This design was run with modified .lib files in place of the original ASAP7 PDK's. Gate delays, capacitances and power were changed (see the excerpt below), so these are not the results of the original ASAP7. The PDK's .lef, .gds and wire RC files are unchanged.

===== config.mk =====
export PLATFORM = asap7
export DESIGN_NAME = mdr_req_sequencer_flat
export DESIGN_NICKNAME = d
export VERILOG_FILES = /design/src/rtl/mdr_pkg.sv /design/src/rtl/mdr_req_sequencer_if.sv /design/src/rtl/mdr_timeout_counter.sv /design/src/rtl/mdr_req_sequencer.sv /design/src/flat_wrapper.sv
export SDC_FILE = /design/constraint.sdc
export NUM_CORES = 1
export LEC_CHECK = 0
export BUFFER_PORTS_ARGS = -buffer_cell BUFx2_ASAP7_75t_R
export CORE_ASPECT_RATIO = 1.5
export CORE_UTILIZATION = 52
export CORNER = WC
export CTS_CLUSTER_SIZE = 25
export DETAILED_ROUTE_END_ITERATION = 8
export PLACE_DENSITY = 0.85
export SYNTH_ARGS = -nofsm -noshare
export SYNTH_HDL_FRONTEND = slang
export SYNTH_HIERARCHICAL = 1
export SYNTH_MINIMUM_KEEP_SIZE = 0
export SYNTH_SLANG_ARGS = --single-unit
export WC_NLDM_LIB_FILES = /design/modified/asap7sc7p5t_AO_RVT_SS_nldm_211120.lib /design/modified/asap7sc7p5t_INVBUF_RVT_SS_nldm_220122.lib /design/modified/asap7sc7p5t_OA_RVT_SS_nldm_211120.lib /design/modified/asap7sc7p5t_SIMPLE_RVT_SS_nldm_211120.lib /design/modified/asap7sc7p5t_SEQ_RVT_SS_nldm_220123.lib

===== constraint.sdc =====
# times in ps, capacitances in fF
create_clock -name clk -period 710 [get_ports clk]
set_input_delay 35.5 -clock clk [delete_from_list [all_inputs] [get_ports clk]]
set_output_delay 35.5 -clock clk [all_outputs]
set_load 0.5 [all_outputs]

===== src/rtl/mdr_pkg.sv =====
// Shared types for the MDR host-side request path: opcodes, response error
// codes and the request sequencer state encoding.
package mdr_pkg;

    typedef enum logic [1:0] {
        MUL     = 2'b00,
        DIV     = 2'b01,
        SQRT    = 2'b10,
        ILLEGAL = 2'b11
    } mdr_op_t;

    typedef enum logic [1:0] {
        ERR_OK      = 2'b00,
        ERR_DIV0    = 2'b01,
        ERR_TIMEOUT = 2'b10,
        ERR_ILLEGAL = 2'b11
    } mdr_err_t;

    typedef enum logic [1:0] {
        IDLE   = 2'b00,
        LAUNCH = 2'b01,
        WAIT   = 2'b10,
        HOLD   = 2'b11
    } mdr_seq_state_t;

    // Requests that are answered locally and never reach the MDR unit.
    function automatic logic is_screened(input mdr_op_t op, input logic b_is_zero);
        return (op == ILLEGAL) || ((op == DIV) && b_is_zero);
    endfunction

endpackage


===== src/rtl/mdr_req_sequencer_if.sv =====
// Bundle of the request, MDR-unit and response handshakes around the sequencer.
// master = the sequencer itself, slave = the surrounding host/unit logic.
interface mdr_req_sequencer_if #(
    parameter int DW = 16
);
    logic          in_valid;
    logic          in_ready;
    logic [1:0]    in_op;
    logic [DW-1:0] in_a;
    logic [DW-1:0] in_b;

    logic          mdr_start;
    logic [1:0]    mdr_op;
    logic [DW-1:0] mdr_a;
    logic [DW-1:0] mdr_b;
    logic          mdr_ready;
    logic [DW-1:0] mdr_result;
    logic [DW-1:0] mdr_remainder;

    logic          out_valid;
    logic          out_ready;
    logic [DW-1:0] out_result;
    logic [DW-1:0] out_remainder;
    logic [1:0]    out_err;

    modport master (
        input  in_valid, in_op, in_a, in_b,
        output in_ready,
        output mdr_start, mdr_op, mdr_a, mdr_b,
        input  mdr_ready, mdr_result, mdr_remainder,
        output out_valid, out_result, out_remainder, out_err,
        input  out_ready
    );

    modport slave (
        output in_valid, in_op, in_a, in_b,
        input  in_ready,
        input  mdr_start, mdr_op, mdr_a, mdr_b,
        output mdr_ready, mdr_result, mdr_remainder,
        input  out_valid, out_result, out_remainder, out_err,
        output out_ready
    );

endinterface


===== src/rtl/mdr_timeout_counter.sv =====
// WAIT-phase cycle counter; expired flags the last permitted WAIT cycle.
// One spare bit means the count can never wrap back into range.
module mdr_timeout_counter #(
    parameter int TIMEOUT = 64
) (
    input  logic clk,
    input  logic rst,
    input  logic clr,
    input  logic en,
    output logic expired
);

    localparam int CW = $clog2(TIMEOUT) + 1;

    logic [CW-1:0] count_q;
    logic [CW-1:0] count_d;

    always_comb begin
        count_d = count_q;
        if (clr) begin
            count_d = '0;
        end else if (en) begin
            count_d = count_q + CW'(1);
        end
    end

    always_ff @(posedge clk or negedge rst) begin
        if (!rst) begin
            count_q <= '0;
        end else begin
            count_q <= count_d;
        end
    end

    assign expired = (count_q == CW'(TIMEOUT - 1));

endmodule


===== src/rtl/mdr_req_sequencer.sv =====
// Host-side initiator for the MDR units: screens a request, launches the unit,
// waits for completion under a timeout and holds the response until taken.
module mdr_req_sequencer
    import mdr_pkg::*;
#(
    parameter int DW      = 16,
    parameter int TIMEOUT = 64
) (
    input logic                 clk,
    input logic                 rst,
    mdr_req_sequencer_if.master bus
);

    mdr_seq_state_t state_q, state_d;
    mdr_op_t        op_q, op_d;
    logic [DW-1:0]  a_q, a_d;
    logic [DW-1:0]  b_q, b_d;
    logic [DW-1:0]  res_q, res_d;
    logic [DW-1:0]  rem_q, rem_d;
    mdr_err_t       err_q, err_d;

    logic cnt_clr;
    logic cnt_en;
    logic expired;

    // Clearing during LAUNCH makes the first WAIT cycle count zero.
    assign cnt_clr = (state_q == LAUNCH);
    assign cnt_en  = (state_q == WAIT);

    mdr_timeout_counter #(
        .TIMEOUT (TIMEOUT)
    ) u_timeout (
        .clk     (clk),
        .rst     (rst),
        .clr     (cnt_clr),
        .en      (cnt_en),
        .expired (expired)
    );

    always_comb begin
        state_d = state_q;
        op_d    = op_q;
        a_d     = a_q;
        b_d     = b_q;
        res_d   = res_q;
        rem_d   = rem_q;
        err_d   = err_q;

        case (state_q)
            IDLE: begin
                if (bus.in_valid) begin
                    op_d = mdr_op_t'(bus.in_op);
                    a_d  = bus.in_a;
                    b_d  = bus.in_b;
                    if (is_screened(mdr_op_t'(bus.in_op), bus.in_b == '0)) begin
                        state_d = HOLD;
                        if (mdr_op_t'(bus.in_op) == ILLEGAL) begin
                            res_d = '0;
                            rem_d = '0;
                            err_d = ERR_ILLEGAL;
                        end else begin
                            res_d = '1;
                            rem_d = bus.in_a;
                            err_d = ERR_DIV0;
                        end
                    end else begin
                        state_d = LAUNCH;
                    end
                end
            end

            LAUNCH: begin
                state_d = WAIT;
            end

            WAIT: begin
                // A completion in the expiry cycle still counts as a completion.
                if (bus.mdr_ready) begin
                    state_d = HOLD;
                    res_d   = bus.mdr_result;
                    rem_d   = bus.mdr_remainder;
                    err_d   = ERR_OK;
                end else if (expired) begin
                    state_d = HOLD;
                    res_d   = '0;
                    rem_d   = '0;
                    err_d   = ERR_TIMEOUT;
                end
            end

            HOLD: begin
                if (bus.out_ready) begin
                    state_d = IDLE;
                end
            end

            default: begin
                state_d = IDLE;
            end
        endcase
    end

    always_ff @(posedge clk or negedge rst) begin
        if (!rst) begin
            state_q <= IDLE;
            op_q    <= MUL;
            a_q     <= '0;
            b_q     <= '0;
            res_q   <= '0;
            rem_q   <= '0;
            err_q   <= ERR_OK;
        end else begin
            state_q <= state_d;
            op_q    <= op_d;
            a_q     <= a_d;
            b_q     <= b_d;
            res_q   <= res_d;
            rem_q   <= rem_d;
            err_q   <= err_d;
        end
    end

    assign bus.in_ready      = (state_q == IDLE);
    assign bus.mdr_start     = (state_q == LAUNCH);
    assign bus.mdr_op        = op_q;
    assign bus.mdr_a         = a_q;
    assign bus.mdr_b         = b_q;
    assign bus.out_valid     = (state_q == HOLD);
    assign bus.out_result    = res_q;
    assign bus.out_remainder = rem_q;
    assign bus.out_err       = err_q;

endmodule


===== src/flat_wrapper.sv =====
// flat-port wrapper written by rule: the top's interface ports become plain ports
module mdr_req_sequencer_flat import mdr_pkg::*;
#(
    parameter int DW      = 16,
    parameter int TIMEOUT = 64
)
  (clk, rst, bus_in_valid, bus_in_op, bus_in_a, bus_in_b, bus_in_ready, bus_mdr_start, bus_mdr_op, bus_mdr_a, bus_mdr_b, bus_mdr_ready, bus_mdr_result, bus_mdr_remainder, bus_out_valid, bus_out_result, bus_out_remainder, bus_out_err, bus_out_ready);
  mdr_req_sequencer_if #(.DW(DW)) bus_i ();
  input logic clk;
  input logic rst;
  input wire logic [$bits(bus_i.in_valid)-1:0] bus_in_valid;
  input wire logic [$bits(bus_i.in_op)-1:0] bus_in_op;
  input wire logic [$bits(bus_i.in_a)-1:0] bus_in_a;
  input wire logic [$bits(bus_i.in_b)-1:0] bus_in_b;
  output wire logic [$bits(bus_i.in_ready)-1:0] bus_in_ready;
  output wire logic [$bits(bus_i.mdr_start)-1:0] bus_mdr_start;
  output wire logic [$bits(bus_i.mdr_op)-1:0] bus_mdr_op;
  output wire logic [$bits(bus_i.mdr_a)-1:0] bus_mdr_a;
  output wire logic [$bits(bus_i.mdr_b)-1:0] bus_mdr_b;
  input wire logic [$bits(bus_i.mdr_ready)-1:0] bus_mdr_ready;
  input wire logic [$bits(bus_i.mdr_result)-1:0] bus_mdr_result;
  input wire logic [$bits(bus_i.mdr_remainder)-1:0] bus_mdr_remainder;
  output wire logic [$bits(bus_i.out_valid)-1:0] bus_out_valid;
  output wire logic [$bits(bus_i.out_result)-1:0] bus_out_result;
  output wire logic [$bits(bus_i.out_remainder)-1:0] bus_out_remainder;
  output wire logic [$bits(bus_i.out_err)-1:0] bus_out_err;
  input wire logic [$bits(bus_i.out_ready)-1:0] bus_out_ready;
  assign bus_i.in_valid = bus_in_valid;
  assign bus_i.in_op = bus_in_op;
  assign bus_i.in_a = bus_in_a;
  assign bus_i.in_b = bus_in_b;
  assign bus_in_ready = bus_i.in_ready;
  assign bus_mdr_start = bus_i.mdr_start;
  assign bus_mdr_op = bus_i.mdr_op;
  assign bus_mdr_a = bus_i.mdr_a;
  assign bus_mdr_b = bus_i.mdr_b;
  assign bus_i.mdr_ready = bus_mdr_ready;
  assign bus_i.mdr_result = bus_mdr_result;
  assign bus_i.mdr_remainder = bus_mdr_remainder;
  assign bus_out_valid = bus_i.out_valid;
  assign bus_out_result = bus_i.out_result;
  assign bus_out_remainder = bus_i.out_remainder;
  assign bus_out_err = bus_i.out_err;
  assign bus_i.out_ready = bus_out_ready;
  mdr_req_sequencer #(.DW(DW), .TIMEOUT(TIMEOUT)) u_core (.clk(clk), .rst(rst), .bus(bus_i));
endmodule

===== asap7_excerpts/config.mk =====
# Some lines of asap7/config.mk
# The design's config.mk overrides what is set with ?=.
export DONT_USE_CELLS          = *x1p*_ASAP7* *xp*_ASAP7*
export DONT_USE_CELLS          += SDF* ICG*
export MIN_ROUTING_LAYER       ?= M2
export MIN_CLK_ROUTING_LAYER   ?= M4
export MAX_ROUTING_LAYER       ?= M7

===== asap7_excerpts/tech.lef =====
# Some lines of asap7/lef/asap7_tech_1x_201209.lef
LAYER M1
  TYPE ROUTING ;
  DIRECTION VERTICAL ;
  PITCH 0.036 ;
  WIDTH 0.018 ;
END M1
LAYER M2
  TYPE ROUTING ;
  DIRECTION HORIZONTAL ;
  WIDTH 0.018 ;
  PITCH 0.045 0.036 ;
END M2
LAYER M3
  TYPE ROUTING ;
  DIRECTION VERTICAL ;
  PITCH 0.036 ;
  WIDTH 0.018 ;
END M3
LAYER M4
  TYPE ROUTING ;
  DIRECTION HORIZONTAL ;
  PITCH 0.048 ;
  WIDTH 0.024 ;
END M4
LAYER M5
  TYPE ROUTING ;
  DIRECTION VERTICAL ;
  PITCH 0.048 ;
  WIDTH 0.024 ;
END M5
LAYER M6
  TYPE ROUTING ;
  DIRECTION HORIZONTAL ;
  PITCH 0.064 ;
  WIDTH 0.032 ;
END M6
LAYER M7
  TYPE ROUTING ;
  DIRECTION VERTICAL ;
  PITCH 0.064 ;
  WIDTH 0.032 ;
  TYPE ROUTING ;
  DIRECTION VERTICAL ;
END M7
# Some lines of asap7/lef/asap7sc7p5t_28_R_1x_220121a.lef
SITE asap7sc7p5t
  CLASS CORE ;
  SIZE 0.054 BY 0.270 ;
END asap7sc7p5t

===== asap7_excerpts/setRC.tcl =====
# Some lines of asap7/setRC.tcl
# Resistance in kohm and capacitance in fF, per um of wire. Final timing uses extracted values instead.
set_layer_rc -layer M2 -resistance 4.62311E-02 -capacitance 1.84542E-01
set_layer_rc -layer M3 -resistance 3.63251E-02 -capacitance 1.53955E-01
set_layer_rc -layer M4 -resistance 2.03083E-02 -capacitance 1.89434E-01
set_layer_rc -layer M5 -resistance 1.93005E-02 -capacitance 1.71593E-01
set_layer_rc -layer M6 -resistance 1.18619E-02 -capacitance 1.76146E-01
set_layer_rc -layer M7 -resistance 1.25311E-02 -capacitance 1.47030E-01
set_wire_rc -signal -resistance 3.23151E-02 -capacitance 1.73323E-01
set_wire_rc -clock -resistance 5.13971E-02 -capacitance 1.44549E-01

===== asap7_excerpts/modified/cells.lib =====
/* modified .lib (not the original values) */
/* An excerpt, not the whole library; the values are the modified ones that the flow read. Cells:
   for some kinds of gate, the type with the most instances after synthesis of run 1. It also covers
   part of the worst setup path after synthesis of run 1. Some of that path's arcs have their delay
   table, with only the index points near the path's slews and loads. Of an arc's conditions, only
   those that set its delay on the path are kept. Further tables are examples, with their first few
   index points only. Units and nominal conditions, the same in each file, are given once.
   Everything else is left out. */
/* /design/modified/asap7sc7p5t_AO_RVT_SS_nldm_211120.lib (modified) */
library (asap7sc7p5t_AO_RVT_SS_nldm_211120) {
  delay_model : table_lookup;
  capacitive_load_unit (1,ff);
  leakage_power_unit : "1pW";
  time_unit : "1ps";
  voltage_unit : "1V";
  nom_voltage : 0.63;
  lu_table_template (delay_template_7x7_x1) {
    variable_1 : input_net_transition;
    variable_2 : total_output_net_capacitance;
  }
  power_lut_template (power_template_7x7_x1) {
    variable_1 : input_transition_time;
    variable_2 : total_output_net_capacitance;
  }
  cell (AO21x1_ASAP7_75t_R) {
    area : 0.08748;
    leakage_power () {
      value : 1324.32;
    }
    pin (Y) {
      direction : output;
      function : "(A1 * A2) + (B)";
      timing () {
        related_pin : "A1";
        timing_sense : positive_unate;
        timing_type : combinational;
        cell_rise (delay_template_7x7_x1) {
          index_1 ("40, 80");
          index_2 ("0.72, 1.44");
          values ( \
            "46.5715, 54.0846", \
            "55.8128, 63.4244" \
          );
        }
      }
      internal_power () {
        related_pin : "B";
        when : "(!A1 * !A2)";
        rise_power (power_template_7x7_x1) {
          index_1 ("5, 10, 20");
          index_2 ("0.72, 1.44, 2.88");
          values ( \
            "0.0825674, 0.085276, 0.087346", \
            "0.0801757, 0.0829891, 0.0852547", \
            "0.0757783, 0.0782676, 0.0810863" \
          );
        }
      }
    }
    pin (A1) {
      direction : input;
      capacitance : 0.571102;
      rise_capacitance : 0.571102;
      fall_capacitance : 0.562837;
    }
    pin (A2) {
      direction : input;
      capacitance : 0.58636;
      rise_capacitance : 0.586096;
      fall_capacitance : 0.58636;
    }
    pin (B) {
      direction : input;
      capacitance : 0.587347;
      rise_capacitance : 0.583129;
      fall_capacitance : 0.587347;
    }
  }
}
/* /design/modified/asap7sc7p5t_INVBUF_RVT_SS_nldm_220122.lib (modified) */
library (asap7sc7p5t_INVBUF_RVT_SS_nldm_211120) {
  lu_table_template (delay_template_7x7_x1) {
    variable_1 : input_net_transition;
    variable_2 : total_output_net_capacitance;
  }
  power_lut_template (power_template_7x7_x1) {
    variable_1 : input_transition_time;
    variable_2 : total_output_net_capacitance;
  }
  cell (BUFx2_ASAP7_75t_R) {
    area : 0.0729;
    leakage_power () {
      value : 1697.31;
    }
    pin (Y) {
      direction : output;
      function : "A";
      timing () {
        related_pin : "A";
        timing_sense : positive_unate;
        timing_type : combinational;
        cell_rise (delay_template_7x7_x1) {
          index_1 ("20, 40, 80");
          index_2 ("2.88, 5.76");
          values ( \
            "50.2937, 64.1211", \
            "60.0541, 73.8944", \
            "74.8412, 88.8628" \
          );
        }
      }
    }
    pin (A) {
      direction : input;
      capacitance : 0.562215;
      rise_capacitance : 0.562215;
      fall_capacitance : 0.562076;
    }
  }
  cell (BUFx3_ASAP7_75t_R) {
    area : 0.08748;
    pin (Y) {
      direction : output;
      function : "A";
      timing () {
        related_pin : "A";
        timing_sense : positive_unate;
        timing_type : combinational;
        cell_rise (delay_template_7x7_x1) {
          index_1 ("20, 40");
          index_2 ("5.76, 11.52");
          values ( \
            "53.7278, 71.8153", \
            "63.3351, 81.4098" \
          );
        }
      }
    }
    pin (A) {
      direction : input;
      capacitance : 0.652355;
      rise_capacitance : 0.652298;
      fall_capacitance : 0.652355;
    }
  }
  cell (INVx1_ASAP7_75t_R) {
    area : 0.04374;
    leakage_power () {
      value : 388.937;
    }
    pin (Y) {
      direction : output;
      function : "!A";
      timing () {
        related_pin : "A";
        timing_sense : negative_unate;
        timing_type : combinational;
        cell_rise (delay_template_7x7_x1) {
          index_1 ("5, 10, 20");
          index_2 ("0.72, 1.44, 2.88");
          values ( \
            "8.14754, 11.9911, 19.5805", \
            "9.59851, 13.4686, 21.0667", \
            "12.4722, 16.4236, 24.0388" \
          );
        }
      }
      internal_power () {
        related_pin : "A";
        rise_power (power_template_7x7_x1) {
          index_1 ("5, 10");
          index_2 ("0.72, 1.44");
          values ( \
            "0.0786203, 0.079834", \
            "0.0763728, 0.0781028" \
          );
        }
      }
    }
    pin (A) {
      direction : input;
      capacitance : 0.711882;
      rise_capacitance : 0.711882;
      fall_capacitance : 0.711078;
    }
  }
}
/* /design/modified/asap7sc7p5t_OA_RVT_SS_nldm_211120.lib (modified) */
library (asap7sc7p5t_OA_RVT_SS_nldm_211120) {
  lu_table_template (delay_template_7x7_x1) {
    variable_1 : input_net_transition;
    variable_2 : total_output_net_capacitance;
  }
  cell (OA211x2_ASAP7_75t_R) {
    area : 0.11664;
    pin (Y) {
      direction : output;
      function : "(A1 * B * C) + (A2 * B * C)";
      timing () {
        related_pin : "B";
        timing_sense : positive_unate;
        timing_type : combinational;
        when : "(A1 * !A2 * C)";
        cell_rise (delay_template_7x7_x1) {
          index_1 ("5, 10, 20");
          index_2 ("1.44, 2.88");
          values ( \
            "46.2441, 53.9734", \
            "47.9082, 55.6699", \
            "51.0528, 58.8066" \
          );
        }
      }
    }
    pin (A1) {
      direction : input;
      capacitance : 0.533971;
      rise_capacitance : 0.531064;
      fall_capacitance : 0.533971;
    }
    pin (A2) {
      direction : input;
      capacitance : 0.568056;
      rise_capacitance : 0.568056;
      fall_capacitance : 0.567525;
    }
    pin (B) {
      direction : input;
      capacitance : 0.430632;
      rise_capacitance : 0.430632;
      fall_capacitance : 0.424723;
    }
    pin (C) {
      direction : input;
      capacitance : 0.442684;
      rise_capacitance : 0.442684;
      fall_capacitance : 0.434557;
    }
  }
  cell (OA21x2_ASAP7_75t_R) {
    area : 0.10206;
    leakage_power () {
      value : 1697.06;
    }
    pin (Y) {
      direction : output;
      function : "(A1 * B) + (A2 * B)";
    }
    pin (A1) {
      direction : input;
      capacitance : 0.605346;
      rise_capacitance : 0.599831;
      fall_capacitance : 0.605346;
    }
    pin (A2) {
      direction : input;
      capacitance : 0.64065;
      rise_capacitance : 0.64065;
      fall_capacitance : 0.639731;
    }
    pin (B) {
      direction : input;
      capacitance : 0.627297;
      rise_capacitance : 0.627297;
      fall_capacitance : 0.620145;
    }
  }
}
/* /design/modified/asap7sc7p5t_SIMPLE_RVT_SS_nldm_211120.lib (modified) */
library (asap7sc7p5t_SIMPLE_RVT_SS_nldm_211120) {
  lu_table_template (delay_template_7x7_x1) {
    variable_1 : input_net_transition;
    variable_2 : total_output_net_capacitance;
  }
  cell (AND3x1_ASAP7_75t_R) {
    area : 0.08748;
    leakage_power () {
      value : 1296.71;
    }
    pin (Y) {
      direction : output;
      function : "(A * B * C)";
      timing () {
        related_pin : "A";
        timing_sense : positive_unate;
        timing_type : combinational;
        cell_rise (delay_template_7x7_x1) {
          index_1 ("5, 10");
          index_2 ("0.72, 1.44, 2.88");
          values ( \
            "27.5085, 32.5128, 41.1943", \
            "28.5469, 33.5216, 42.228" \
          );
        }
      }
    }
    pin (A) {
      direction : input;
      capacitance : 0.548668;
      rise_capacitance : 0.547046;
      fall_capacitance : 0.548668;
    }
    pin (B) {
      direction : input;
      capacitance : 0.511133;
      rise_capacitance : 0.511133;
      fall_capacitance : 0.501984;
    }
    pin (C) {
      direction : input;
      capacitance : 0.510343;
      rise_capacitance : 0.510343;
      fall_capacitance : 0.499426;
    }
  }
  cell (NAND2x1_ASAP7_75t_R) {
    area : 0.08748;
    leakage_power () {
      value : 805.721;
    }
    pin (Y) {
      direction : output;
      function : "(!A) + (!B)";
      timing () {
        related_pin : "A";
        timing_sense : negative_unate;
        timing_type : combinational;
        cell_rise (delay_template_7x7_x1) {
          index_1 ("5, 10, 20");
          index_2 ("0.72, 1.44, 2.88");
          values ( \
            "17.3606, 22.8654, 33.6431", \
            "19.2676, 24.8196, 35.6421", \
            "23.3705, 28.8889, 39.7117" \
          );
        }
      }
    }
    pin (A) {
      direction : input;
      capacitance : 1.02664;
      rise_capacitance : 1.02664;
      fall_capacitance : 0.990586;
    }
    pin (B) {
      direction : input;
      capacitance : 1.02613;
      rise_capacitance : 1.02603;
      fall_capacitance : 1.02613;
    }
  }
  cell (NOR2x1_ASAP7_75t_R) {
    area : 0.08748;
    leakage_power () {
      value : 770.942;
    }
    pin (Y) {
      direction : output;
      function : "(!A * !B)";
    }
    pin (A) {
      direction : input;
      capacitance : 1.16585;
      rise_capacitance : 1.13223;
      fall_capacitance : 1.16585;
    }
    pin (B) {
      direction : input;
      capacitance : 1.18501;
      rise_capacitance : 1.18501;
      fall_capacitance : 1.18287;
    }
  }
  cell (NOR3x1_ASAP7_75t_R) {
    area : 0.16038;
    pin (Y) {
      direction : output;
      function : "(!A * !B * !C)";
      timing () {
        related_pin : "C";
        timing_sense : negative_unate;
        timing_type : combinational;
        cell_rise (delay_template_7x7_x1) {
          index_1 ("40, 80");
          index_2 ("0.72, 1.44");
          values ( \
            "30.8266, 37.0605", \
            "35.7037, 42.9761" \
          );
        }
      }
    }
    pin (A) {
      direction : input;
      capacitance : 1.53345;
      rise_capacitance : 1.53345;
      fall_capacitance : 1.52762;
    }
    pin (B) {
      direction : input;
      capacitance : 1.48645;
      rise_capacitance : 1.44188;
      fall_capacitance : 1.48645;
    }
    pin (C) {
      direction : input;
      capacitance : 1.4305;
      rise_capacitance : 1.37721;
      fall_capacitance : 1.4305;
    }
  }
  cell (OR3x1_ASAP7_75t_R) {
    area : 0.08748;
    pin (Y) {
      direction : output;
      function : "(A) + (B) + (C)";
      timing () {
        related_pin : "C";
        timing_sense : positive_unate;
        timing_type : combinational;
        cell_rise (delay_template_7x7_x1) {
          index_1 ("10, 20, 40, 80");
          index_2 ("0.72, 1.44");
          values ( \
            "22.5479, 27.5512", \
            "26.0999, 31.0966", \
            "32.3126, 37.3393", \
            "40.8276, 45.8999" \
          );
        }
      }
    }
    pin (A) {
      direction : input;
      capacitance : 0.680982;
      rise_capacitance : 0.680982;
      fall_capacitance : 0.680064;
    }
    pin (B) {
      direction : input;
      capacitance : 0.63352;
      rise_capacitance : 0.625343;
      fall_capacitance : 0.63352;
    }
    pin (C) {
      direction : input;
      capacitance : 0.634166;
      rise_capacitance : 0.623088;
      fall_capacitance : 0.634166;
    }
  }
  cell (OR4x1_ASAP7_75t_R) {
    area : 0.10206;
    leakage_power () {
      value : 857.348;
    }
    pin (Y) {
      direction : output;
      function : "(A) + (B) + (C) + (D)";
    }
    pin (A) {
      direction : input;
      capacitance : 0.686945;
      rise_capacitance : 0.686945;
      fall_capacitance : 0.683451;
    }
    pin (B) {
      direction : input;
      capacitance : 0.632251;
      rise_capacitance : 0.624316;
      fall_capacitance : 0.632251;
    }
    pin (C) {
      direction : input;
      capacitance : 0.627258;
      rise_capacitance : 0.617454;
      fall_capacitance : 0.627258;
    }
    pin (D) {
      direction : input;
      capacitance : 0.650933;
      rise_capacitance : 0.638961;
      fall_capacitance : 0.650933;
    }
  }
  cell (TIEHIx1_ASAP7_75t_R) {
    area : 0.04374;
    leakage_power () {
      value : 1.03824;
    }
    pin (H) {
      direction : output;
      function : "1";
    }
  }
  cell (XNOR2x2_ASAP7_75t_R) {
    area : 0.16038;
    leakage_power () {
      value : 3443.96;
    }
    pin (Y) {
      direction : output;
      function : "(A * B) + (!A * !B)";
      timing () {
        related_pin : "A";
        timing_sense : positive_unate;
        timing_type : combinational;
        when : "B";
        cell_rise (delay_template_7x7_x1) {
          index_1 ("5, 10, 20");
          index_2 ("1.44, 2.88");
          values ( \
            "44.1495, 52.2973", \
            "45.9817, 54.1324", \
            "49.5929, 57.7286" \
          );
        }
      }
    }
    pin (A) {
      direction : input;
      capacitance : 1.17285;
      rise_capacitance : 1.17179;
      fall_capacitance : 1.17285;
    }
    pin (B) {
      direction : input;
      capacitance : 1.11643;
      rise_capacitance : 1.11643;
      fall_capacitance : 1.00574;
    }
  }
}
/* /design/modified/asap7sc7p5t_SEQ_RVT_SS_nldm_220123.lib (modified) */
library (asap7sc7p5t_SEQ_RVT_SS_nldm_220123) {
  lu_table_template (delay_template_7x7) {
    variable_1 : input_net_transition;
    variable_2 : total_output_net_capacitance;
  }
  power_lut_template (passive_power_template_7x1) {
    variable_1 : input_transition_time;
  }
  cell (DFFASRHQNx1_ASAP7_75t_R) {
    area : 0.37908;
    leakage_power () {
      value : 2642.9;
    }
    pin (QN) {
      direction : output;
      function : "IQN";
      timing () {
        related_pin : "CLK";
        timing_sense : non_unate;
        timing_type : rising_edge;
        cell_fall (delay_template_7x7) {
          index_1 ("5, 10, 20");
          index_2 ("0.72, 1.44, 2.88");
          values ( \
            "96.4144, 107.638, 124.673", \
            "98.6129, 109.862, 126.9", \
            "103.055, 114.276, 131.32" \
          );
        }
      }
    }
    pin (CLK) {
      direction : input;
      capacitance : 0.407943;
      rise_capacitance : 0.407943;
      fall_capacitance : 0.407392;
      internal_power () {
        when : "(!D * !RESETN * !SETN * !QN)";
        rise_power (passive_power_template_7x1) {
          index_1 ("5, 10, 20");
          values ( \
            "0.275948, 0.273905, 0.270668" \
          );
        }
      }
    }
    pin (D) {
      direction : input;
      capacitance : 0.496142;
      rise_capacitance : 0.496142;
      fall_capacitance : 0.490391;
    }
    pin (RESETN) {
      direction : input;
      capacitance : 0.661783;
      rise_capacitance : 0.661783;
      fall_capacitance : 0.659002;
    }
    pin (SETN) {
      direction : input;
      capacitance : 0.964825;
      rise_capacitance : 0.964825;
      fall_capacitance : 0.964346;
    }
    ff (IQN,IQNN) {
      clear : "!SETN";
      clocked_on : "CLK";
      next_state : "!D";
      preset : "!RESETN";
    }
  }
}

The following results are with the modified .lib, not the original.
* Yosys cells after proc, flatten, opt, wreduce, memory -nomap -nowiden *
Index checks and enable logic that the tools add are counted.

cells by class
  add/subtract/negate cells = 1
  equal/unequal tests = 10
  muxes and demuxes = 25
  reductions and logical operators = 9

operator list
  operator             count
  $mux 16              9
  $pmux 16 s2          2
  $mux 2               10
  $logic_not 16->1     1
  $mux 7               2
  $pmux 2 s4           1
  $add 7x1->7 const B  1
  $eq 7x6->1 const B   1
  $eq 2x2->1 const B   3
  $eq 2x1->1 const B   2
  $ne 2x1->1 const B   2
  $pmux 2 s2           1
  $reduce_and 4->1     1
  $reduce_bool 2->1    2
  $ne 3x3->1 const B   1
  $reduce_and 3->1     1
  $logic_not 2->1      1
  $ne 2x2->1 const B   1
  $reduce_and 2->1     1
  $logic_and 1x1->1    1
  $logic_or 1x1->1     1

word-level totals
  register bits = 77
  bits of input ports = 71
  output and inout bits = 71

* Longest topological paths before layout *
Gate-level depths: netlist of run 1.

  word-level depth = 6
  gate-level depth with buffers = 9
  gate-level depth less buffers = 7

* Cells and area by module *
The synthesis of run 1 kept the hierarchy.

by module, submodules not included
  module               instances  cells an instance  area each (um2)
  mdr_req_sequencer    1          361                50.447
  mdr_timeout_counter  1          42                 6.692

* Worst setup path after synthesis of run 1 *
No wires, ideal clock.

  path type = register to register
  start = reg u_core.u_timeout.count_q[0]
  end = reg u_core.res_q[15] (netlist: u_core/bus.out_result[15])
  library setup time = 41.9 ps
  arrival time = 605.4 ps
  data required time = 668.1 ps
  slack = 62.7 ps
  stages on the path, launching flop included = 10
  path buffers = 3
  cell sequence = DFFASRHQNx1 > BUFx6f > OR5x2 > NOR3x1 > OR3x1 > OA211x2 > BUFx3 > BUFx2 > AO21x1 > OA21x2

on the way
  cells in the longest elaborated chain, start to end = 3

RTL lines
  what                        line                       RTL
  from (decl)                 mdr_timeout_counter.sv:15  logic [CW-1:0] count_q;
  from (signal assigned)      mdr_timeout_counter.sv:31  count_q <= count_d;
  $eq 7x6->1                  mdr_timeout_counter.sv:35  assign expired = (count_q == CW'(TIMEOUT - 1));
  named net u_core.expired    mdr_req_sequencer.sv:24    logic expired;
  $ne 3x3->1 (no line)        -
  $reduce_and 4->1 (no line)  -
  to (signal assigned)        mdr_req_sequencer.sv:117   res_q <= res_d;
  to (decl)                   mdr_req_sequencer.sv:18    logic [DW-1:0] res_q, res_d;

The timed path passes the listed nets, and every way through them passes these cells.
A chain may end at the register's enable or synchronous reset.

* Final worst setup path of run 1 *
  start = reg u_core.u_timeout.count_q[3]
  end = reg u_core.err_q[0] (netlist: u_core/bus.out_err[0])

on the way
  cells in the longest elaborated chain, start to end = 3

RTL lines
  what                        line                       RTL
  $eq 7x6->1                  mdr_timeout_counter.sv:35
  named net u_core.expired    mdr_req_sequencer.sv:24
  $ne 3x3->1 (no line)        -
  $reduce_and 4->1 (no line)  -
  to (signal assigned)        mdr_req_sequencer.sv:119   err_q <= err_d;
  to (decl)                   mdr_req_sequencer.sv:20    mdr_err_t err_q, err_d;

The timed path passes the listed nets, and every way through them passes these cells.

* The excerpt's cells in the synthesized netlist of run 1 *
instances and area
  cell              count  area of all instances (um2)
  INVx1             78     3.412
  DFFASRHQNx1       77     29.189
  AO21x1            68     5.949
  NOR2x1            37     3.237
  BUFx2             23     1.677
  AND3x1            22     1.925
  OA21x2            21     2.143
  BUFx3             7      0.612
  OR4x1             5      0.510
  NOR3x1            3      0.481
  OA211x2           3      0.350
  OR3x1             3      0.262
  NAND2x1           2      0.175
  TIEHIx1           2      0.087
  XNOR2x2           1      0.160
  other types (11)  51     6.969
  total             403    57.139

* Slew, load and delay along the worst setup path after synthesis of run 1 *
No wires, ideal clock.

start of the path
  path type = register to register
  clock arrival at the launching flip-flop = 0.0 ps

arcs
  cell         pins     edge in and out  slew at the input (ps)  fanout  load capacitance (fF)  cell delay (ps)  output arrival (ps)
  DFFASRHQNx1  CLK->QN  rise->fall       0.0                     1       1.24                   102.3            102.3
  BUFx6f       A->Y     fall->fall       50.6                    7       5.81                   59.9             162.2
  OR5x2        E->Y     fall->fall       26.2                    5       4.84                   108.6            270.8
  NOR3x1       C->Y     fall->rise       52.7                    1       0.62                   31.5             302.3
  OR3x1        C->Y     rise->rise       33.0                    1       0.43                   28.1             330.4
  OA211x2      B->Y     rise->rise       12.5                    1       0.65                   44.5             374.9
  BUFx3        A->Y     rise->rise       22.2                    10      7.10                   59.0             433.9
  BUFx2        A->Y     rise->rise       56.7                    10      5.71                   79.9             513.8
  AO21x1       A1->Y    rise->rise       66.6                    1       0.63                   51.8             565.6
  OA21x2       B->Y     rise->rise       28.2                    1       0.50                   39.8             605.4

at the end point
  arrival time = 605.4 ps
  data required time = 668.1 ps
  slack = 62.7 ps

The following results are with the modified .lib, not the original.
==> summary.md, run 1 <==
| Metric | Value |
|---|---|
| Status | completed |
| Final setup margin | 33.7 ps |
| PD cells | 7430 nW/µm² |
| Final Hold Fails | 0 |
| H-tree Lvls | 3 |
| Count of buffers from port buffering | 141 |
| Setup Viol. Count Final | 0 |
| Pre-CTS setup slack | between 40 and 50 ps |
| Most common cell after layout, fill and taps aside | BUFx2 |
| Largest net degree at the start of global routing | 40 |
| Die Y | around 15 µm |
| Post-CTS Hold Buffers | between 100 and 150 |
| Routed Wire Length | 1430 µm |
| M4 wire len | 186 µm |
| Cell area after synthesis | 57.1 µm² |
| # rows | 47 |
| Tcrit/Tclk final | a little over nine tenths |
| Final critical-path required period | a little under 700 ps |
| VDD IR max | 2.14 mV |
| DRC Markers | 0 |
| Max Slew Vio Count | 0 |
| Synth cell types | 26 |
| Synth Register Bits | 77 |
| Critical path peak fanout | 24 |
| CP peak stage delay | around 150 ps |
| Share of layout cells above drive strength 1 | 43.4% |
| Final antenna-violating net count | 0 |
| Bufs on Longest Clock Path | 2 |
| Post-DP HPWL | 976 µm |
| Main synth FF type | DFFASRHQNx1 |
| Number of DRC markers in iteration 0 | 105 |
| Worst hold slack | roughly 8.6 ps |
| Leakage | approximately 590 nW |
| GPL Wtd Cong | approximately 0.56 |
| Initial Util | 52.8% |
| Commonest cells after routing, fill and taps aside | BUFx2 (250), INVx1 (78), DFFASRHQNx1 (77), TIEHIx1 (77), AO21x1 (68) |
| Seq/Total Area, Yosys | 51.1% |
| WL M2 | 424 µm |
| CTS tree | done |
| Cell Count Post-Placement | 695 |
| Die width | about 11 µm |
| First-pass GRT wire length | 2290 µm |
| Num CTS Buffers | 9 |
| CTS root buffer | BUFx4 |
| Via count | between 4,000 and 5,000 |
| WP data required | slightly above 800 ps |
| Post-CTS Setup Inserts | 0 |
| Total power | 610 µW |
| Max_cap viols | 0 |
| Setup TNS | 0 ps |
| Wire length on M3 | 747 µm |
| Antenna Cells | 0 |
| Area Overhead vs Synth | 43.8% |
| Post-synthesis simple-gate area fraction | 13.7% |
| Syn_area_per_cell | 0.142 µm² |
| Gr usage total | approximately 11% |
| Fin Clk Skew | between 10 and 15 ps |
| Die Area | 157 µm² |
| Number of vias per cell | 6.07 |
| Total Nets Final | 789 |
| Routed len/inst | ~1.7 µm |
| Worst Tran Pin Value | 236 ps |
| Worst path slowest cell | DFFASRHQNx1 |
| Post-synthesis adder-cell area fraction | 0% |
| Slew headroom | roughly a quarter |
| Ys Warns | 34 |
| Grt total ovfl | 0 |
| I/O Pins | 142 |
| Crit path launch type | flip-flop |
| Clk sinks | 77 |
| Clock Pin Slew Worst Setup and Hold Paths | approximately 50 ps |
| Largest family of logic cells by synthesized area | compound AO/OA/AOI/OAI gates |
| Crit. End Element | flip-flop |
| Fmax | 1.48 GHz |
| First-pass DRT Iterations | 3 |
| Compound-Gate Fraction of Synth Area | ~25% |
| FFs w/ async S/R, synth | 100% |
| Crit Path Category | flip-flop to flip-flop |
| Vias in the first global route | 4,790 |
| Crit path DAT | 783 ps |
| Core Region | ~110 µm² |
| Cell count after synthesis | 403 |
| CP cell instances | OR5x2, NOR3x1, OR3x1, OA211x2, BUFx5, AO21x1, OA21x2 |
| Fin cells | 817 |
| Hold WC Path Type | input port to flip-flop |
| Worst-Skew Late Latency | 140 ps |
| XOR/XNOR share of the synthesized area | 0.281% |
| RSZ-0062 raised after global routing | no |
==> cells by family (layout without fill, tap and decap cells) <==
logic type             Yosys count  in the layout
AO/OA/AOI/OAI                  132            132
XOR/XNOR                         1              1
buffers and inverters          109            354
flip-flops                      77             77
other                            2             77
AND/OR/NAND/NOR                 82             82
==> Yosys cell counts, types with 2 or more instances <==
| cell type | number | share of area [%] |
|---|---|---|
| NAND2x1 | 2 | 0.31 |
| AOI22x1 | 16 | 4.1 |
| OR3x1 | 3 | 0.46 |
| AO21x1 | 68 | 10 |
| AOI21x1 | 17 | 3.5 |
| AND2x2 | 5 | 0.77 |
| INVx1 | 78 | 6.0 |
| OA31x2 | 2 | 0.77 |
| OR4x1 | 5 | 0.89 |
| TIEHIx1 | 2 | 0.15 |
| OA21x2 | 21 | 3.8 |
| OAI21x1 | 3 | 0.61 |
| AND3x1 | 22 | 3.4 |
| NOR3x1 | 3 | 0.84 |
| DFFASRHQNx1 | 77 | 51 |
| BUFx3 | 7 | 1.1 |
| OR5x2 | 2 | 0.46 |
| NOR2x1 | 37 | 5.7 |
| OA211x2 | 3 | 0.61 |
| AO31x2 | 2 | 0.82 |
| BUFx2 | 23 | 2.9 |
==> sequential cells by signal (all words and copies together) (netlist names) <==
| register | count |
|---|---|
| u_core/bus.out_result | 16 |
| u_core/u_timeout/count_q | 7 |
| u_core/bus.mdr_a | 16 |
| u_core/bus.mdr_op | 2 |
| u_core/bus.out_err | 2 |
| u_core/state_q | 2 |
| u_core/bus.mdr_b | 16 |
| u_core/bus.out_remainder | 16 |
==> final cells by class <==
type	instances	area, µm²
clock inverter	2	0.117
tie	77	3.37
inverter	78	3.41
clock buffer	14	1.63
fill	462	26.1
sequential	77	29.2
tap	94	2.74
timing repair buffer	260	19.7
multi-input combinational	215	22.0
==> power breakdown <==
group          switching [mW]  total [mW]  internal, mW
Combinational           0.142       0.284         0.142
Sequential             0.0387       0.265         0.227
Clock                  0.0326      0.0608        0.0282
==> stage by stage <==
step,instance area (µm²),util [%]
floorplan,60.4,-
global placement,72.6,67.0
detailed placement,72.6,67.0
CTS,82.2,75.9
global route,82.2,75.9
finish,82.2,75.9
==> critical path: cells and delay by family, from the launching register on <==
kind            cells  cell delay [ps]
compound gates      3              191
flops               1              148
buf+inv             1              114
simple gates        3              181
==> layer usage <==
metal	GRT usage, %	share of wire, %	vias to the layer above
M5	4.21	4.8	0
M3	23.8	52	445
M2	22.8	30	2579
M4	4.13	13	82
M7	0	0	-
M6	0	0	0
M1	-	-	1856
==> final timing paths <==
path / cells past startpoint / to / start / slack (ps)
worst max register to register: 7 / u_core/bus.out_err[0] / u_core/u_timeout/count_q[3] / 34
worst min-delay path: 5 / u_core/bus.out_remainder[12] / bus_mdr_remainder[12] / 9
worst max-delay path: 7 / u_core/bus.out_err[0] / u_core/u_timeout/count_q[3] / 34
worst min register to register: 1 / u_core/bus.out_remainder[2] / u_core/bus.out_remainder[2] / 110
max in group asynchronous: 4 / u_core/bus.mdr_a[15] / rst / 575
min in group asynchronous: 4 / u_core/bus.mdr_b[3] / rst / 33
(Power assumes the default switching activity.)
==> run 2, diff against run 1 <==
--- a/config.mk
+++ b/config.mk
@@ -7,11 +7,11 @@
 export LEC_CHECK = 0
 export BUFFER_PORTS_ARGS = -buffer_cell BUFx2_ASAP7_75t_R
 export CORE_ASPECT_RATIO = 1.5
-export CORE_UTILIZATION = 52
+export CORE_UTILIZATION = 26
 export CORNER = WC
 export CTS_CLUSTER_SIZE = 25
 export DETAILED_ROUTE_END_ITERATION = 8
-export PLACE_DENSITY = 0.85
+export PLACE_DENSITY = 0.52
 export SYNTH_ARGS = -nofsm -noshare
 export SYNTH_HDL_FRONTEND = slang
 export SYNTH_HIERARCHICAL = 1
The following results are with the modified .lib, not the original.
==> run 2 against run 1 <==
Critical path depth is the same; first-iteration DRC count shrank 31%; maximum frequency shrank 0.19%; routed wire length grew 3.5%; register-to-register slack is essentially flat; clock power shrank 5.9%; sequential share of layout area shrank 0.39 points; worst setup slack lost 1.3 ps; count of clock-buffer cells in the layout shrank 2; sequential power is essentially flat; via count shrank 4.8%; utilization shrank 37 points; critical endpoint is now u_core/bus.out_err[1].
==> summary.md, run 2 (synthesized netlist as in run 1, its figures left out) <==
| Metric | Value |
|---|---|
| Count of buffers from port buffering | 141 (unchanged) |
| Core Util, Final | 38.7% (-37 points) |
| # rows | 66 (+40%) |
| First-pass DRT Iterations | 2 (-1) |
| Cell Count Post-Placement | 732 (+5.3%) |
| Crit path launch type | flip-flop |
| Final antenna-violating net count | 0 (unchanged) |
| Clk sinks | 77 (unchanged) |
| Critical path's top delay family | compound AO/OA/AOI/OAI gates |
| Status | completed |
| Clock Pin Slew Worst Setup and Hold Paths | 50 ps (about the same) |
| Core Region | 215 µm² (+98%) |
| CTS root buffer | BUFx4 |
| Crit. End Element | flip-flop |
| Die width | 14.1 µm (+34%) |
| Worst path slowest cell | DFFASRHQNx1 |
| Routed Wire Length | 1480 µm (+3.5%) |
| Setup crit start | u_core/u_timeout/count_q[3] |
| CP cell instances | OR5x2, NOR3x1, OR3x1, OA211x2, BUFx3, OA211x2, AOI21x1 |
| Most common cell after layout, fill and taps aside | BUFx2 |
| Setup TNS | 0 ps (unchanged) |
| Fin Clk Skew | 9.81 ps (-0.204 ps) |
| Total power | 602 µW (-1.3%) |
| Hold WC Path Type | input port to flip-flop |
| Largest net degree at the start of global routing | 49 (+23%) |
| Tcrit/Tclk final | 95.4% (+0.18 points) |
| Initial Util | 26.6% (-26 points) |
| Critical path peak fanout | 36 (+50%) |
| GPL Wtd Cong | 0.553 (-0.50%) |
| Final critical-path required period | 678 ps (+1.28 ps) |
| Worst-Skew Late Latency | 141 ps (about the same) |
| Fin cells | 858 (+5.0%) |
| CP peak stage delay | 139 ps (-9 ps) |
| Area Overhead vs Synth | 45.4% |
| Via count | 4,723 (-4.8%) |
| Max_cap viols | 0 (unchanged) |
| Crit path DAT | 781 ps (-2 ps) |
| HP Start | bus_mdr_remainder[0] |
| Antenna Cells | 0 (unchanged) |
| Commonest cells after routing, fill and taps aside | BUFx2 (254), INVx1 (78), DFFASRHQNx1 (77), TIEHIx1 (77), AO21x1 (68) |
| Number of vias per cell | 5.50 (-9.4%) |
| Setup Viol. Count Final | 0 (unchanged) |
| Total Nets Final | 792 (+0.38%) |
| Grt total ovfl | 0 (unchanged) |
| RSZ-0062 raised after global routing | no |
| Leakage | 578 nW (-1.8%) |
| Num CTS Buffers | 9 (unchanged) |
| DRC Markers | 0 (unchanged) |
| Gr usage total | 6.50% (-4.8 points) |
| Slew headroom | 36.8% (+11 points) |
| H-tree Lvls | 3 (unchanged) |
| PD cells | 7240 nW/µm² (-2.4%) |
| First-pass GRT wire length | 2350 µm (+2.8%) |
| CTS tree | done |
| Post-CTS Hold Buffers | 106 (unchanged) |
| Routed len/inst | 1.72 µm (-1.4%) |
| Die Y | 20.2 µm (+36%) |
| CP dominant cell by count | OA211x2 |
| Bufs on Longest Clock Path | 2 (unchanged) |
| Worst hold slack | 7.69 ps (-0.903 ps) |
| Die Area | 284 µm² (+81%) |
| Max Slew Vio Count | 0 (unchanged) |
| Crit Path Category | flip-flop to flip-flop |
| VDD IR max | 1.46 mV (-32%) |
| Post-CTS Setup Inserts | 0 (unchanged) |
| WP data required | 813 ps (-4 ps) |
| Final Hold Fails | 0 (unchanged) |
| Post-DP HPWL | 1100 µm (+12%) |
| I/O Pins | 142 (unchanged) |
| Fmax | 1.48 GHz (-0.19%) |
| Reg2reg start | u_core/u_timeout/count_q[3] |
| Critical path buffer and inverter count | 1 (unchanged) |
| Worst Tran Pin Value | 202 ps (-34.2 ps) |
| Share of layout cells above drive strength 1 | 43.7% (+0.23 points) |
| Number of DRC markers in iteration 0 | 72 (-31%) |
| Vias in the first global route | 4,792 (+0.042%) |
-- run 2: metrics by stage --
| stage | setup slack [ps] | area, µm² |
|---|---|---|
| CTS | 33.6 | 82.8 |
| finish | 32.4 | 83.1 |
| global route | 15.9 | 83.1 |
| floorplan | 62.7 | 60.4 |
| detailed placement | 42.2 | 73.4 |
| global placement | 45.5 | 73.4 |
-- run 2: worst paths after layout --
path	end	slack [ps]	cells past startpoint
max in group asynchronous	u_core/u_timeout/count_q[1]	618	4
min in group asynchronous	u_core/bus.out_result[11]	12	4
hold reg to reg	u_core/bus.out_remainder[13]	110	1
setup reg to reg	u_core/bus.out_err[1]	32	7
hold / removal	u_core/bus.out_remainder[0]	8	5
setup / recovery	u_core/bus.out_err[1]	32	7
-- run 2: power by group --
group / internal (mW) / leakage [nW] / switching (mW)
logic: 0.140 / 432 / 0.140
clock network: 0.0223 / 20.8 / 0.0348
registers: 0.227 / 125 / 0.0377
-- run 2: cell type report --
type                       instances  area (µm²)
tie                               77        3.37
timing repair buffer             263        19.7
tap                              132        3.85
fill                            1099         132
multi-input combinational        215        22.0
clock buffer                      12        1.24
sequential                        77        29.2
inverter                          78        3.41
clock inverter                     4       0.321
-- run 2: layer usage --
metal / GRT usage [%] / routed length [µm] / up-vias
M1: - / - / 1862
M2: 12.6 / 519 / 2515
M3: 13.7 / 737 / 263
M4: 2.09 / 114 / 83
M5: 3.36 / 107 / 0
M6: 0 / 0 / 0
M7: 0 / 0 / -
-- run 2: tightest hold or removal path, delay by kind of cell --
| kind | cells | cell delay, ps |
|---|---|---|
| buffers and inverters | 2 | 78 |
| AND/OR/NAND/NOR | 1 | 33 |
| AO/OA/AOI/OAI | 2 | 39 |
==> run 3, diff against run 2 <==
--- a/config.mk
+++ b/config.mk
@@ -11,6 +11,7 @@
 export CORNER = WC
 export CTS_CLUSTER_SIZE = 25
 export DETAILED_ROUTE_END_ITERATION = 8
+export GPL_TIMING_DRIVEN = 0
 export PLACE_DENSITY = 0.52
 export SYNTH_ARGS = -nofsm -noshare
 export SYNTH_HDL_FRONTEND = slang
The following results are with the modified .lib, not the original.
==> run 3 against run 2 <==
Via count is 5.0% higher; total power increased by 0.11%; utilization grew 0.50 points; worst hold slack improved by 2.9 ps; first-iteration DRC count rose by 25%; global-route usage increased by 0.40 points; critical path type unchanged.
==> summary.md, run 3 (synthesized netlist as in run 1, its figures left out) <==
| Metric | Value |
|---|---|
| M4 Resource Use GR | 1.91% (-0.18 points) |
| Critical path peak fanout | 10 (-72%) |
| Fin Clk Skew | 9.27 ps (-0.535 ps) |
| Final Hold Fails | 0 (unchanged) |
| Vias in the first global route | 5,052 (+5.4%) |
| Core Util, Final | 39.2% (+0.50 points) |
| Share of layout cells above drive strength 1 | 44.6% (+0.92 points) |
| Status | completed |
| Post-DP HPWL | 1190 µm (+8.6%) |
| HP Start | bus_mdr_remainder[14] |
| P_sw | 210 µW (-0.80%) |
| Antenna Cells | 0 (unchanged) |
| Bufs on Longest Clock Path | 2 (unchanged) |
| P_int | 392 µW (+0.60%) |
| Clk sinks | 77 (unchanged) |
| Die Area | 284 µm² (unchanged) |
| Die width | 14.1 µm (unchanged) |
| Final antenna-violating net count | 0 (unchanged) |
| Cell Count Post-Placement | 753 (+2.9%) |
| VDD IR max | 1.20 mV (-18%) |
| Crit. End Element | flip-flop |
| Max Slew Vio Count | 0 (unchanged) |
| Combinational power share | 48.0% (+1.4 points) |
| Worst-Skew Late Latency | 139 ps (-2 ps) |
| Gr usage total | 6.90% (+0.40 points) |
| Max_cap viols | 0 (unchanged) |
| First-pass DRT Iterations | 4 (+2) |
| Count of buffers from port buffering | 141 (unchanged) |
| Via count | 4,961 (+5.0%) |
| Switching Fraction | 34.9% (-0.32 points) |
| DRC Markers | 0 (unchanged) |
| Grt total ovfl | 0 (unchanged) |
| Tcrit/Tclk final | 98.7% (+3.3 points) |
| Setup TNS | 0 ps (unchanged) |
| Hold WC Path Type | input port to flip-flop |
| Reg2reg end | u_core/bus.out_result[15] |
| Reg2reg start | u_core/u_timeout/count_q[0] |
| Fin cells | 870 (+1.4%) |
| Core Region | 215 µm² (unchanged) |
| Setup Viol. Count Final | 0 (unchanged) |
| M3 Use GR | 14.5% (+0.83 points) |
| Post-CTS Setup Inserts | 0 (unchanged) |
| Most common cell after layout, fill and taps aside | BUFx2 |
| First-pass GRT wire length | 2470 µm (+5.1%) |
| Area Overhead vs Synth | 47.3% |
| Num CTS Buffers | 9 (unchanged) |
| WHS Path Cells | 5 (unchanged) |
| Worst Tran Pin Value | 192 ps (-9.74 ps) |
| H-tree Lvls | 3 (unchanged) |
| Leakage | 600 nW (+3.8%) |
| Die Y | 20.2 µm (unchanged) |
| Total Nets Final | 809 (+2.1%) |
| CTS tree | done |
| I/O Pins | 142 (unchanged) |
| Routed len/inst | 1.81 µm (+5.0%) |
| RSZ-0062 raised after global routing | yes |
| # rows | 66 (unchanged) |
| PD cells | 7160 nW/µm² (-1.2%) |
| Number of vias per cell | 5.70 (+3.6%) |
| Commonest cells after routing, fill and taps aside | BUFx2 (269), INVx1 (78), DFFASRHQNx1 (77), TIEHIx1 (77), AO21x1 (68) |
| Hold endpoint | u_core/bus.out_remainder[14] |
| FF-to-FF setup slack | 9 ps (-23 ps) |
| Initial Util | 26.6% (unchanged) |
| Fmax | 1.43 GHz (-3.3%) |
| M2 Resource Use GR | 13.7% (+1.1 points) |
| FF-to-FF path depth | 9 (+2) |
| Slew headroom | 39.9% (+3.0 points) |
| Final critical-path required period | 701 ps (+23.4 ps) |
| Routed Wire Length | 1570 µm (+6.4%) |
| Clock power frac | 8.3% (-1.2 points) |
| Crit path launch type | flip-flop |
| Sequential power share | 43.8% (about the same) |
| Clock Pin Slew Worst Setup and Hold Paths | 48 ps (-3 ps) |
| Largest net degree at the start of global routing | 35 (-29%) |
| Crit path DAT | 811 ps (+30 ps) |
| Gr busiest metal | M3 |
| CTS root buffer | BUFx4 |
| GPL Wtd Cong | 0.543 (-1.8%) |
| WP data required | 820 ps (+6 ps) |
| Number of DRC markers in iteration 0 | 90 (+25%) |
| Crit Path Category | flip-flop to flip-flop |
[run 3: cell count changes in the layout (fill, tap and decap cells not counted), sizes merged]
cell | previous run | this run
INV | 82 | 78
BUF | 275 | 291
[run 3: final cells by class]
| type | count | area [µm²] |
|---|---|---|
| multi-input combinational | 215 | 22.0 |
| inverter | 78 | 3.41 |
| sequential | 77 | 29.2 |
| tap | 132 | 3.85 |
| buffer | 31 | 2.45 |
| tie | 77 | 3.37 |
| timing repair buffer | 249 | 18.7 |
| fill | 1095 | 130 |
| clock buffer | 11 | 1.17 |
[run 3: worst max path at each step]
stage	start	end	slack (ps)	cells after the start
finish	u_core/u_timeout/count_q[0]	u_core/bus.out_result[15]	9	9
CTS	u_core/u_timeout/count_q[0]	u_core/bus.out_result[9]	7	9
global placement	u_core/u_timeout/count_q[0]	u_core/bus.out_result[8]	17	9
global route	u_core/u_timeout/count_q[1]	u_core/bus.out_result[9]	-12	9
floorplan	u_core/u_timeout/count_q[0]	u_core/bus.out_result[15]	63	9
detailed placement	u_core/u_timeout/count_q[0]	u_core/bus.out_result[9]	16	9
[run 3: critical path: stages, from the launching register on]
cell         delay [ps]
DFFASRHQNx1         123
BUFx6f               61
OR5x2               111
NOR3x1               36
OR3x1                31
OA211x2              46
BUFx3                65
BUFx2                94
AO21x1               58
OA21x2               41
[run 3: power by group through the flow]
| stage | combinational, mW | sequential, mW | clock, mW |
|---|---|---|---|
| 3_3_place_gp | 0.281 | 0.268 | 0 |
| 3_5_place_dp | 0.284 | 0.268 | 0 |
| 4_1_cts | 0.292 | 0.264 | 0.0514 |
| 5_1_grt | 0.308 | 0.267 | 0.0543 |
| 2_1_floorplan | 0.201 | 0.264 | 0 |
| 6_report | 0.289 | 0.264 | 0.0499 |
[run 3: per-stage QoR]
stage	setup slack [ps]	instance area (µm²)	power, mW	hold WS [ps]
2_1_floorplan	62.7	60.4	0.465	1.60
3_3_place_gp	17.4	74.5	0.549	98.3
3_5_place_dp	15.5	75.2	0.552	49.7
4_1_cts	7.24	84.1	0.608	3.34
5_1_grt	-11.8	84.1	0.629	1.30
6_report	9.03	84.1	0.602	10.6
[run 3: per-layer routing]
metal	vias to the layer above	part of all wire, %	routed length [µm]
M3	287	51	803
M4	84	8.4	132
M7	-	0	0
M5	0	6.2	97
M2	2699	34	540
M6	0	0	0
M1	1891	-	-
[run 3: timing repair]
| action | 4_1_cts | 5_1_grt |
|---|---|---|
| setup endpoints to repair | 0 | 26 |
| hold endpoints to repair | 145 | 0 |
| hold buffers | 106 | 0 |
| resized for setup | 0 | 1 |
